==> src/rtl/apb_requester_pkg.sv <==
// Shared types for the APB requester engine and the bridge front-ends that feed it.
package apb_requester_pkg;

  // The engine only handles 32-bit APB data.
  localparam int APB_DATA_WIDTH = 32;

  // Transfer sequencing states. The values are fixed so debug tools can decode them.
  typedef enum logic [1:0] {
    IDLE   = 2'h0,
    SETUP  = 2'h1,
    ACCESS = 2'h2,
    RESP   = 2'h3
  } state_e;

  // Response payload returned to the command source.
  typedef struct packed {
    logic [APB_DATA_WIDTH-1:0] rdata;
    logic                      err;
    logic                      timeout;
  } resp_t;

  localparam resp_t RESP_CLEAR = '{rdata: '0, err: 1'b0, timeout: 1'b0};

endpackage

==> src/rtl/apb_if.sv <==
// APB bus bundle. pclk must be the requester's own clock.
interface apb_if #(
  parameter int ADDR_WIDTH = 16,
  parameter int DATA_WIDTH = 32
) (
  input logic pclk
);

  logic [ADDR_WIDTH-1:0]   paddr;
  logic                    psel;
  logic                    penable;
  logic                    pwrite;
  logic [DATA_WIDTH-1:0]   pwdata;
  logic [DATA_WIDTH/8-1:0] pstrb;
  logic                    pready;
  logic [DATA_WIDTH-1:0]   prdata;
  logic                    pslverr;

  modport requester (
    output paddr, psel, penable, pwrite, pwdata, pstrb,
    input  pready, prdata, pslverr
  );

  modport completer (
    input  pclk, paddr, psel, penable, pwrite, pwdata, pstrb,
    output pready, prdata, pslverr
  );

endinterface

==> src/rtl/apb_requester_engine.sv <==
// Single-outstanding APB requester: command stream in, APB setup/access out,
// response stream back, with a bounded wait on pready.
//
// Handshakes: a beat transfers on a rising clk edge where valid && ready are
// both high. A producer holds valid and its payload stable until that edge;
// ready may be used by the consumer freely. Here cmd_ready is high only in
// IDLE, and resp_valid plus every resp_* field stays frozen until resp_ready.
module apb_requester_engine
  import apb_requester_pkg::*;
#(
  parameter int ADDR_WIDTH     = 16,
  parameter int DATA_WIDTH     = 32,
  parameter int TIMEOUT_CYCLES = 255
) (
  input  logic                  clk,
  input  logic                  rst,
  input  logic                  cmd_valid,
  output logic                  cmd_ready,
  input  logic                  cmd_write,
  input  logic [ADDR_WIDTH-1:0] cmd_addr,
  input  logic [DATA_WIDTH-1:0] cmd_wdata,
  output logic                  resp_valid,
  input  logic                  resp_ready,
  output logic [DATA_WIDTH-1:0] resp_rdata,
  output logic                  resp_err,
  output logic                  resp_timeout,
  output state_e                dbg_state,
  apb_if.requester              apb
);

  // Elaboration guards on parameters the datapath cannot support.
  if (DATA_WIDTH != APB_DATA_WIDTH) begin : g_bad_data_width
    $error("apb_requester_engine: DATA_WIDTH must be 32");
  end
  if (TIMEOUT_CYCLES < 1 || TIMEOUT_CYCLES > 65535) begin : g_bad_timeout
    $error("apb_requester_engine: TIMEOUT_CYCLES must be in 1..65535");
  end

  // Wait counter is just wide enough to hold TIMEOUT_CYCLES.
  localparam int CNT_W = $clog2(TIMEOUT_CYCLES + 1);
  localparam logic [CNT_W-1:0] TO_LIM = CNT_W'(TIMEOUT_CYCLES);

  state_e                r_state;
  state_e                w_state_next;
  logic                  r_cmd_ready;
  logic [ADDR_WIDTH-1:0] r_paddr;
  logic                  r_pwrite;
  logic [DATA_WIDTH-1:0] r_pwdata;
  logic                  r_psel;
  logic                  r_penable;
  logic [CNT_W-1:0]      r_wait_cnt;
  logic [CNT_W-1:0]      w_cnt_inc;
  logic                  w_accept;
  logic                  w_timeout_hit;
  logic                  r_resp_valid;
  resp_t                 r_resp;

  // A command is taken only while the registered ready is up, which implies IDLE.
  assign w_accept = cmd_valid && r_cmd_ready;

  // Saturating increment so the counter can never wrap back to zero.
  assign w_cnt_inc = (r_wait_cnt == TO_LIM) ? r_wait_cnt : r_wait_cnt + CNT_W'(1);

  // Abort when this non-ready cycle is the TIMEOUT_CYCLES-th one; a pready
  // arriving on that same cycle takes priority in the state logic.
  assign w_timeout_hit = !apb.pready && (w_cnt_inc == TO_LIM);

  // State register.
  always_ff @(posedge clk) begin
    if (rst) begin
      r_state <= IDLE;
    end else begin
      r_state <= w_state_next;
    end
  end

  // Next-state decode for the IDLE -> SETUP -> ACCESS -> RESP loop.
  always_comb begin
    w_state_next = r_state;
    case (r_state)
      IDLE: begin
        if (w_accept) w_state_next = SETUP;
      end
      SETUP: begin
        w_state_next = ACCESS;
      end
      ACCESS: begin
        if (apb.pready || w_timeout_hit) w_state_next = RESP;
      end
      RESP: begin
        if (resp_ready) w_state_next = IDLE;
      end
      default: w_state_next = IDLE;
    endcase
  end

  // cmd_ready is registered from the next state so it is high exactly in IDLE.
  always_ff @(posedge clk) begin
    if (rst) begin
      r_cmd_ready <= 1'b0;
    end else begin
      r_cmd_ready <= (w_state_next == IDLE);
    end
  end

  // APB request signals: latch the command, then walk psel/penable through the phases.
  always_ff @(posedge clk) begin
    if (rst) begin
      r_paddr   <= '0;
      r_pwrite  <= 1'b0;
      r_pwdata  <= '0;
      r_psel    <= 1'b0;
      r_penable <= 1'b0;
    end else begin
      case (r_state)
        IDLE: begin
          if (w_accept) begin
            r_paddr   <= cmd_addr;
            r_pwrite  <= cmd_write;
            r_pwdata  <= cmd_wdata;
            r_psel    <= 1'b1;
            r_penable <= 1'b0;
          end
        end
        SETUP: begin
          r_penable <= 1'b1;
        end
        ACCESS: begin
          if (apb.pready || w_timeout_hit) begin
            r_psel    <= 1'b0;
            r_penable <= 1'b0;
          end
        end
        default: begin
          r_psel    <= 1'b0;
          r_penable <= 1'b0;
        end
      endcase
    end
  end

  // Wait counter: cleared in SETUP, counts non-ready ACCESS cycles.
  always_ff @(posedge clk) begin
    if (rst) begin
      r_wait_cnt <= '0;
    end else if (r_state == SETUP) begin
      r_wait_cnt <= '0;
    end else if (r_state == ACCESS && !apb.pready) begin
      r_wait_cnt <= w_cnt_inc;
    end
  end

  // Response capture on completion or abort; held until the consumer takes it.
  always_ff @(posedge clk) begin
    if (rst) begin
      r_resp_valid <= 1'b0;
      r_resp       <= RESP_CLEAR;
    end else begin
      case (r_state)
        ACCESS: begin
          if (apb.pready) begin
            r_resp_valid   <= 1'b1;
            r_resp.err     <= apb.pslverr;
            r_resp.timeout <= 1'b0;
            r_resp.rdata   <= (r_pwrite || apb.pslverr) ? '0 : apb.prdata;
          end else if (w_timeout_hit) begin
            r_resp_valid   <= 1'b1;
            r_resp.err     <= 1'b1;
            r_resp.timeout <= 1'b1;
            r_resp.rdata   <= '0;
          end
        end
        RESP: begin
          if (resp_ready) r_resp_valid <= 1'b0;
        end
        default: begin
          r_resp_valid <= 1'b0;
        end
      endcase
    end
  end

  assign cmd_ready    = r_cmd_ready;
  assign resp_valid   = r_resp_valid;
  assign resp_rdata   = r_resp.rdata;
  assign resp_err     = r_resp.err;
  assign resp_timeout = r_resp.timeout;
  assign dbg_state    = r_state;

  assign apb.paddr   = r_paddr;
  assign apb.psel    = r_psel;
  assign apb.penable = r_penable;
  assign apb.pwrite  = r_pwrite;
  assign apb.pwdata  = r_pwdata;
  assign apb.pstrb   = '1;

endmodule

==> src/flat_wrapper.sv <==
// flat-port wrapper written by rule: the top's interface ports become plain ports
module apb_requester_engine_flat import apb_requester_pkg::*;
#(
  parameter int ADDR_WIDTH     = 16,
  parameter int DATA_WIDTH     = 32,
  parameter int TIMEOUT_CYCLES = 255
)
  (clk, rst, cmd_valid, cmd_ready, cmd_write, cmd_addr, cmd_wdata, resp_valid, resp_ready, resp_rdata, resp_err, resp_timeout, dbg_state, pclk, apb_paddr, apb_psel, apb_penable, apb_pwrite, apb_pwdata, apb_pstrb, apb_pready, apb_prdata, apb_pslverr);
  apb_if #(.ADDR_WIDTH(ADDR_WIDTH), .DATA_WIDTH(DATA_WIDTH)) apb_i (.pclk(pclk));
  input  logic clk;
  input  logic rst;
  input  logic cmd_valid;
  output logic cmd_ready;
  input  logic cmd_write;
  input  logic [ADDR_WIDTH-1:0] cmd_addr;
  input  logic [DATA_WIDTH-1:0] cmd_wdata;
  output logic resp_valid;
  input  logic resp_ready;
  output logic [DATA_WIDTH-1:0] resp_rdata;
  output logic resp_err;
  output logic resp_timeout;
  output state_e dbg_state;
  input wire logic pclk;
  output wire logic [$bits(apb_i.paddr)-1:0] apb_paddr;
  output wire logic [$bits(apb_i.psel)-1:0] apb_psel;
  output wire logic [$bits(apb_i.penable)-1:0] apb_penable;
  output wire logic [$bits(apb_i.pwrite)-1:0] apb_pwrite;
  output wire logic [$bits(apb_i.pwdata)-1:0] apb_pwdata;
  output wire logic [$bits(apb_i.pstrb)-1:0] apb_pstrb;
  input wire logic [$bits(apb_i.pready)-1:0] apb_pready;
  input wire logic [$bits(apb_i.prdata)-1:0] apb_prdata;
  input wire logic [$bits(apb_i.pslverr)-1:0] apb_pslverr;
  assign apb_paddr = apb_i.paddr;
  assign apb_psel = apb_i.psel;
  assign apb_penable = apb_i.penable;
  assign apb_pwrite = apb_i.pwrite;
  assign apb_pwdata = apb_i.pwdata;
  assign apb_pstrb = apb_i.pstrb;
  assign apb_i.pready = apb_pready;
  assign apb_i.prdata = apb_prdata;
  assign apb_i.pslverr = apb_pslverr;
  apb_requester_engine #(.ADDR_WIDTH(ADDR_WIDTH), .DATA_WIDTH(DATA_WIDTH), .TIMEOUT_CYCLES(TIMEOUT_CYCLES)) u_core (.clk(clk), .rst(rst), .cmd_valid(cmd_valid), .cmd_ready(cmd_ready), .cmd_write(cmd_write), .cmd_addr(cmd_addr), .cmd_wdata(cmd_wdata), .resp_valid(resp_valid), .resp_ready(resp_ready), .resp_rdata(resp_rdata), .resp_err(resp_err), .resp_timeout(resp_timeout), .dbg_state(dbg_state), .apb(apb_i));
endmodule
==> config.mk <==
export PLATFORM = ihp-sg13g2
export DESIGN_NAME = apb_requester_engine_flat
export DESIGN_NICKNAME = d
export VERILOG_FILES = /design/src/rtl/apb_requester_pkg.sv /design/src/rtl/apb_if.sv /design/src/rtl/apb_requester_engine.sv /design/src/flat_wrapper.sv
export SDC_FILE = /design/constraint.sdc
export NUM_CORES = 1
export LEC_CHECK = 0
export ABC_AREA = 1
export BUFFER_PORTS_ARGS = -buffer_cell sg13g2_buf_1
export CELL_PAD_IN_SITES_DETAIL_PLACEMENT = 0
export CELL_PAD_IN_SITES_GLOBAL_PLACEMENT = 1
export CORE_UTILIZATION = 40
export DETAILED_ROUTE_END_ITERATION = 16
export PLACE_DENSITY = 0.81
export SLEW_MARGIN = 20
export SYNTH_ARGS = -nofsm -noshare
export SYNTH_HDL_FRONTEND = slang
export SYNTH_SLANG_ARGS = --single-unit
export TNS_END_PERCENT = 50
==> constraint.sdc <==
create_clock -name clk -period 1.83 [get_ports clk]
set_input_delay 0.366 -clock clk [delete_from_list [all_inputs] [get_ports clk]]
set_output_delay 0.366 -clock clk [all_outputs]
set_load 0.02 [all_outputs]
**After elaboration in Yosys (flattened, before gate mapping)**

Index checks and enable logic that the tools add are counted.

- Bits of input ports: 88
- Register bits: 97
- Word-level logic and storage cells: 55
- Output and inout bits: 93

- Mux-type cells: 17
- Equality and inequality tests: 9
- Reductions and logical operators: 15
- Add/subtract/negate cells: 1
- Bitwise gates (word level): 1

Operator list:

| cell | count |
|---|---|
| 34-bit 2-to-1 mux | 2 |
| 32-bit 2-to-1 mux | 1 |
| 8-bit equality test, second input constant | 2 |
| 8-bit by 1-bit adder with 8-bit output, second input constant | 1 |
| 8-bit 2-to-1 mux | 1 |
| 2-bit case mux with 4 select lines | 1 |
| 2-bit AND reduction | 4 |
| 1-bit 2-to-1 mux | 6 |
| 2-bit 2-to-1 mux | 3 |
| 1-bit case mux with 3 select lines | 2 |
| 2-bit equality test, second input constant | 2 |
| 2-bit logical NOT | 2 |
| 2-bit by 1-bit != test with 1-bit output, second input constant | 2 |
| 1-bit logical AND | 3 |
| 3-bit by 2-bit != test with 1-bit output, second input constant | 1 |
| 3-bit AND reduction | 1 |
| 2-bit by 1-bit equality test with 1-bit output, second input constant | 1 |
| 1-bit logical OR | 2 |
| 2-bit != test, second input constant | 1 |
| 1-bit case mux with 2 select lines | 1 |
| 2-bit nonzero test | 1 |
| 2-bit OR reduction | 1 |
| 1-bit logical NOT | 1 |
| 1-bit NOT | 1 |

**Longest topological paths before layout**

Gate-level depths: netlist of run 1.

- Depth in word-level cells: 8
- Mapped depth: 15
- Mapped depth without buffers: 13

**Worst setup path after synthesis of run 1**

OpenSTA, ideal clock, no wires.

- Kind: flip-flop to flip-flop
- Start: reg u_core.r_wait_cnt[0]
- End: reg u_core.r_resp (netlist bit u_core.resp_rdata[0])
- Setup time: 128 ps
- Data required time: 1702 ps
- Cell stages (with the launch flop): 15
- Data arrival time: 1399 ps
- Clock period less this slack: 1527 ps
- Path slack: 303 ps
- Cells stage by stage: dfrbpq_1 > nand2_2 > nor3_2 > nand3_1 > nor3_2 > a21oi_1 > nor2_2 > nand2_1 > nand2_2 > nand2_2 > buf_8 > inv_16 > buf_16 > nor2_2 > nor3_2

- Cells in the longest elaborated chain, start to end: 6

RTL lines:

| element | line | source |
|---|---|---|
| from (decl) | apb_requester_engine.sv:51 | `logic [CNT_W-1:0] r_wait_cnt;` |
| from (signal assigned) | apb_requester_engine.sv:149 | `r_wait_cnt <= w_cnt_inc;` |
| 8-bit by 1-bit adder with 8-bit output or 8-bit equality test (tied branches) | apb_requester_engine.sv:62 | `assign w_cnt_inc = (r_wait_cnt == TO_LIM) ? r_wait_cnt : r_wait_cnt + CNT_W'(1);` |
| 8-bit 2-to-1 mux * | apb_requester_engine.sv:62 |  |
| 8-bit equality test * | apb_requester_engine.sv:66 | `assign w_timeout_hit = !apb.pready && (w_cnt_inc == TO_LIM);` |
| 1-bit logical AND * | apb_requester_engine.sv:66 |  |
| 2-bit nonzero test (no source line) * | n/a |  |
| 2-bit AND reduction (no source line) * | n/a |  |
| to (decl) | apb_requester_engine.sv:56 | `resp_t r_resp;` |

Mark *: on every way between the ends. The rest lies on a longest branch, timed or not.
A chain may end at the register's enable or synchronous reset.

**Final worst setup path of run 1**

- Start: reg u_core.r_wait_cnt[1]
- End: reg u_core.r_resp (netlist bit u_core.resp_rdata[26])

Same word-level chain as after synthesis.

==> reports/results.ini, run 1 <==
[power]
net-switching-power_uw = 1140
ir_drop_mv = 5.28
p_clk_share_pct = 34.2
power.density_mw_per_mm2 = 508
power_uw = 5820
intPower_uw = 4690
leakagePower_uw = 0.637
switching_share_pct = 19.5
p_seq_share_pct = 54.4
combPwrFrac_pct = 11.4

[grt]
grt_pass1_vias = 4035
antenna_found_initial = 0
grt_max_degree = 17
gr-total-overflow = 0
grt_usage_pct = 7.24
grt_first_pass_wirelength_um = 27000

[placed_design]
gp_congestion = 0.594
dpl_cell_area_mm2 = 0.0105
io_buffers = 175
dp_slack_ns = 0.0282
hpwl_um = 14500

[timing]
rsz0062_at_grt = no
tightest_slew_ns = 0.365
slew_violations = 0
post-route-period-util_pct = 91.3
layout_setup_ws_ns = 0.160
hold_violations = 0
final.min_clock_period_ns = 1.67
slew_headroom_pct = 85.5
fin_tns_setup_ns = 0
fmax_mhz = 599
setup_viol = 0
hold_slack_ns = 0.231
fin_worst_skew_ns = 0.00260
drv_fanout = 1

[logic_synthesis]
synthCells = 495
yosys_warnings = 1
ys_ff_latch = 97
ys_seq_area_share_pct = 56.0
syn_area_mm2 = 0.00848
synth_cell_type_count = 21
avgSynthCellArea_um2 = 17.1

[floorplanning]
pin_count = 181
die_y_um = 181
nWellTaps = 0
core_mm2 = 0.0208
std_cell_rows = 38
start_util_pct = 40.7
die_area_mm2 = 0.0326
die_width_um = 181

[clock_tree]
postCtsHoldBufs = 0
insertion_delay_ns = 0.29
h-tree-depth = 4
cts_tree = done
cts_buffers = 17
cts.path.max_buffers = 2
cts.clk_slew.worst_paths_ns = 0.03
clock-root-buffer = buf_8
cts_sinks = 97

[critical_path]
startpoint = u_core.r_wait_cnt[1]
r2r_slack_ns = 0.16
critPathRequiredTime_ns = 2.00
r2r-start = u_core.r_wait_cnt[1]
endpoint_kind = flop
critPathLaunchType = flop
rr_endpoint = u_core.resp_rdata[26]
endpoint = u_core.resp_rdata[26]
r2r_cells = 14
worstPathMaxFanout = 8
cp.arrival_ns = 1.84
criticalPathCategory = flop to flop

[layout]
mostFrequentLayoutCell = buf_1
nNetsFinal = 901
area_growth_syn_to_layout_pct = 35.0
drive_above_1_share_pct = 15.7
diodes = 0
layout_common_cells = buf_1, tiehi, dfrbpq_1
final_area_mm2 = 0.0115

[min_path]
hp-class = input port to flop
worstHoldStart = cmd_wdata[21]

[flow_run]
cap_viol_max_count = 0

[drt]
vias = 3770
drt-total-wl_um = 17600
drcViolationCount = 0
routed-wl-metal3_um = 8260
wl_per_cell_um = 21.3
viasPerCell = 4.56
drtIter0Drc = 113
drtAntennaViolNets = 0
routed-wl-metal4_um = 126
dr.pass1.iters = 4
metal2_length_um = 9210

[status]
violations = fanout limit
status = finished, violations left

==> power by group through the flow <==
stage	clock network, uW	registers, uW	logic [uW]
2_1_floorplan	0	3280	362
3_3_place_gp	0	3190	644
3_5_place_dp	0	3200	656
4_1_cts	2040	3170	659
5_1_grt	2120	3180	734
6_report	1990	3170	663
==> Yosys cell counts (all sizes together) <==
library cell,instances,share of area (%)
tiehi,1,0.086
xor2,2,0.34
and2,1,0.11
inv,63,4.4
nand2,65,5.7
nor3,35,6.4
nand3,4,0.43
xnor2,1,0.17
nor2,83,9.6
dfrbpq,97,56
buf,29,4.6
o21ai,58,6.2
nor2b,35,3.7
a21oi,20,2.1
nand2b,1,0.11
==> per-layer routing <==
layer,GRT usage [%],share of wire (%),up-vias
Metal1,-,-,2167
Metal4,0,0.72,0
Metal5,0,0,-
Metal2,17.6,52,1579
Metal3,12.0,47,24
==> layout make-up <==
cell class / instances / area (um^2)
repair buffers: 228 / 1780
clock inverters: 15 / 81.6
inverters: 63 / 374
fillers: 1218 / 9370
tie cells: 101 / 733
clock buffers: 17 / 749
flip-flops and latches: 97 / 4760
multi-input cells: 305 / 2980
==> critical path: stages, from the launching register on <==
cell      delay [ns]
dfrbpq_2        0.20
nand2_2         0.06
nor3_2          0.13
nand3_1         0.18
nor3_2          0.24
a21oi_2         0.07
nor2_2          0.07
nand2_1         0.07
nand2_2         0.04
nand2_2         0.08
buf_16          0.11
buf_4           0.09
buf_8           0.09
nor2_2          0.06
nor3_2          0.04
==> timing repair <==
item                                    CTS  global route
endpoints found under the setup margin    0            32
resized for setup                         0            12
setup buffers                             0            12
==> flip-flops by register name, summed over array words and instances, names as in the netlist <==
signal / count
u_core.resp_rdata: 32
u_core.resp_timeout: 1
u_core.apb.paddr: 16
u_core.apb.pwrite: 1
u_core.resp_valid: 1
u_core.apb.penable: 1
u_core.resp_err: 1
u_core.apb.psel: 1
u_core.apb.pwdata: 32
u_core.dbg_state: 2
u_core.cmd_ready: 1
u_core.r_wait_cnt: 8
==> how the worst min path moves through the flow <==
stage | depth (start not counted) | slack, ns | end
CTS | 3 | 0.20 | u_core.apb.paddr[2]
finish | 3 | 0.23 | u_core.apb.pwdata[21]
floorplan | 2 | 0.31 | u_core.r_wait_cnt[7]
detailed placement | 2 | 0.29 | u_core.apb.psel
global route | 3 | 0.21 | u_core.apb.pwdata[31]
global placement | 2 | 0.28 | u_core.apb.psel
==> logic make-up after synthesis <==
kind of cell | count (synthesis) | synth area share [%]
xor gates and xnor gates | 3 | 0.513
AOI/OAI and AO/OA | 78 | 8.34
DFF | 97 | 56.0
and+or+nand+nor | 224 | 26.1
buffers and inverters | 92 | 8.98
other | 1 | 0.0856
==> per-stage QoR <==
step / std cells / util, %
after global routing: 826 / 55.0
final: 826 / 55.0
after CTS: 814 / 54.4
after floorplan: 595 / -
after global placement: 782 / 50.4
after detailed placement: 782 / 50.4
(Power assumes the default switching activity.)
==> run 2, diff against run 1 <==
- BUFFER_PORTS_ARGS: -buffer_cell sg13g2_buf_1 -> -buffer_cell sg13g2_buf_2
==> run 2 against run 1 <==
  * Routed wire length grew 0.65%
  * Non-clock buffer count shrank 3
  * Critical path depth increased by 2
  * The flow still finishes with violations (fanout limit)
  * Critical endpoint is now u_core.resp_rdata[24]
  * Combinational power rose by 5.3%
  * Highest routed layer unchanged
==> reports/results.ini, run 2 (same netlist as run 1, synthesis figures left out) <==
[grt]
gr-total-overflow = 0  ; unchanged
grt_usage_pct = 7.34  ; was 7.24%
grt_first_pass_wirelength_um = 27100  ; was 27000 um
antenna_found_initial = 0  ; unchanged
grt_max_degree = 17  ; unchanged
grt_pass1_vias = 4203  ; was 4035

[critical_path]
r2r_cells = 16  ; was 14
rr_endpoint = u_core.resp_rdata[24]  ; was u_core.resp_rdata[26]
cp.arrival_ns = 1.85  ; was 1.84 ns
criticalPathCategory = flop to flop  ; unchanged
r2r-start = u_core.r_wait_cnt[0]  ; was u_core.r_wait_cnt[1]
cpPeakStageDelay_ns = 0.20  ; was 0.24 ns
worstPathMaxFanout = 8  ; unchanged
cpMaxStageDelayCell = dfrbpq_2  ; was nor3_2
endpoint_kind = flop  ; unchanged
path_cells = nand2_2 -> nor3_2 -> nand3_1 -> nor3_2 -> buf_8 -> a21oi_2 -> nor2_2 -> nand2_1 -> nand2_2 -> nand2_2 -> buf_8 -> inv_16 -> buf_2 -> buf_8 -> nor2_2 -> nor3_2  ; was nand2_2 -> nor3_2 -> nand3_1 -> nor3_2 -> a21oi_2 -> nor2_2 -> nand2_1 -> nand2_2 -> nand2_2 -> buf_16 -> buf_4 -> buf_8 -> nor2_2 -> nor3_2
r2r_slack_ns = 0.14  ; was 0.16 ns
critPathRequiredTime_ns = 1.99  ; was 2.00 ns
critPathLaunchType = flop  ; unchanged

[flow_run]
cap_viol_max_count = 0  ; unchanged

[drt]
routed-wl-metal3_um = 8530  ; was 8260 um
routed-wl-metal4_um = 230  ; was 126 um
dr.pass1.iters = 4  ; unchanged
drtAntennaViolNets = 0  ; unchanged
viasPerCell = 4.64  ; was 4.56
drcViolationCount = 0  ; unchanged
drtIter0Drc = 155  ; was 113
vias = 3819  ; was 3770
wl_per_cell_um = 21.5  ; was 21.3 um
drt-total-wl_um = 17700  ; was 17600 um
metal2_length_um = 8950  ; was 9210 um

[layout]
ff_latch_area_mm2 = 0.00476  ; about the same
nNetsFinal = 898  ; was 901
nFillCells = 1216  ; was 1218
multi_input_area_mm2 = 0.00298  ; unchanged
diodes = 0  ; unchanged
mostFrequentLayoutCell = buf_2  ; was buf_1
layout_common_cells = buf_2, tiehi, dfrbpq_1  ; was buf_1, tiehi, dfrbpq_1
area_growth_syn_to_layout_pct = 37.9  ; was 35.0%
layout.cells.non_filler = 823  ; was 826
drive_above_1_share_pct = 36.8  ; was 15.7%

[clock_tree]
cts_sinks = 97  ; unchanged
insertion_delay_ns = 0.30  ; was 0.29 ns
cts.clk_slew.worst_paths_ns = 0.03  ; about the same
clock-root-buffer = buf_8  ; unchanged
h-tree-depth = 4  ; unchanged
cts.path.max_buffers = 2  ; unchanged
cts_tree = done  ; unchanged
postCtsHoldBufs = 0  ; unchanged
cts_buffers = 17  ; unchanged

[timing]
setup_viol = 0  ; unchanged
hold_violations = 0  ; unchanged
fmax_mhz = 593  ; was 599 MHz
slew_violations = 0  ; unchanged
final.min_clock_period_ns = 1.69  ; was 1.67 ns
rsz0062_at_grt = no  ; unchanged
tightest_slew_ns = 0.373  ; was 0.365 ns
slew_headroom_pct = 85.1  ; was 85.5%
drv_fanout = 1  ; unchanged
fin_tns_setup_ns = 0  ; unchanged
post-route-period-util_pct = 92.2  ; was 91.3%
layout_setup_ws_ns = 0.142  ; was 0.160 ns
fin_worst_skew_ns = 0.00538  ; was 0.00260 ns

[floorplanning]
die_area_mm2 = 0.0326  ; unchanged
nWellTaps = 0  ; unchanged
start_util_pct = 40.7  ; unchanged
core_mm2 = 0.0208  ; unchanged
die_width_um = 181  ; unchanged
die_y_um = 181  ; unchanged
std_cell_rows = 38  ; unchanged
pin_count = 181  ; unchanged

[placed_design]
io_buffers = 175  ; unchanged
dp_slack_ns = 0.0672  ; was 0.0282 ns
hpwl_um = 14500  ; about the same
gp_congestion = 0.592  ; was 0.594
place_inst = 784  ; was 782

[min_path]
hp-class = input port to flop  ; unchanged
holdPathStages = 3  ; unchanged
worstHoldStart = cmd_addr[3]  ; was cmd_wdata[21]
holdPathEnd = u_core.apb.paddr[3]  ; was u_core.apb.pwdata[21]

[status]
violations = fanout limit  ; unchanged
status = finished, violations left  ; unchanged

[power]
power.density_mw_per_mm2 = 501  ; was 508 mW/mm^2
power_uw = 5860  ; was 5820 uW
ir_drop_mv = 11.7  ; was 5.28 mV
leakagePower_uw = 0.632  ; was 0.637 uW

[run 2: changes by cell type in the layout (fill, tap and decap cells not counted), sizes merged]
| cell | delta |
|---|---|
| buf | -3 |
[run 2: worst max-delay path: cells and delay by family, from the launching register on]
kind | cells | cell delay (ns)
AOI/OAI and AO/OA | 1 | 0.03
buffers and inverters | 5 | 0.43
DFF | 1 | 0.20
and+or+nand+nor | 10 | 0.87
[run 2: final cells by class]
class / count / area share [%]
multi-input cells: 305 / 25.5
flip-flops and latches: 97 / 40.7
clock buffers: 17 / 6.41
inverters: 63 / 3.18
clock inverters: 15 / 0.698
tie cells: 101 / 6.27
repair buffers: 225 / 17.3
[run 2: worst max path at each step]
stage / from / end / slack (ns) / depth (start not counted)
final: u_core.r_wait_cnt[0] / u_core.resp_rdata[24] / 0.14 / 16
after CTS: u_core.r_wait_cnt[0] / u_core.resp_rdata[18] / 0.06 / 14
after global routing: u_core.r_wait_cnt[0] / u_core.resp_rdata[26] / 0.0009 / 16
after detailed placement: u_core.r_wait_cnt[0] / u_core.resp_rdata[18] / 0.07 / 14
after floorplan: u_core.r_wait_cnt[0] / u_core.resp_rdata[0] / 0.30 / 14
after global placement: u_core.r_wait_cnt[0] / u_core.resp_rdata[29] / 0.14 / 14
[run 2: per-layer routing]
| layer | GRT usage [%] | vias to the layer above | part of all wire, % |
|---|---|---|---|
| Metal5 | 0 | - | 0 |
| Metal4 | 0 | 0 | 1.3 |
| Metal3 | 12.4 | 40 | 48 |
| Metal2 | 17.4 | 1622 | 51 |
| Metal1 | - | 2157 | - |
[run 2: per-stage QoR]
step	hold slack [ns]	instance area, um^2	util, %
floorplan	0.308	9210	-
global placement	0.280	10800	51.7
detailed placement	0.284	10800	51.7
CTS	0.213	11600	55.7
global route	0.206	11700	56.2
finish	0.233	11700	56.2
[run 2: power breakdown]
group | switching (uW) | internal, uW | total [uW]
clock network | 654 | 1330 | 1990
registers | 65.1 | 3110 | 3170
logic | 415 | 283 | 698
total | 1130 | 4720 | 5860
[run 2: timing repair]
item	4_1_cts	5_1_grt
resized for setup	0	9
setup buffers	0	7
setup endpoints to repair	0	32
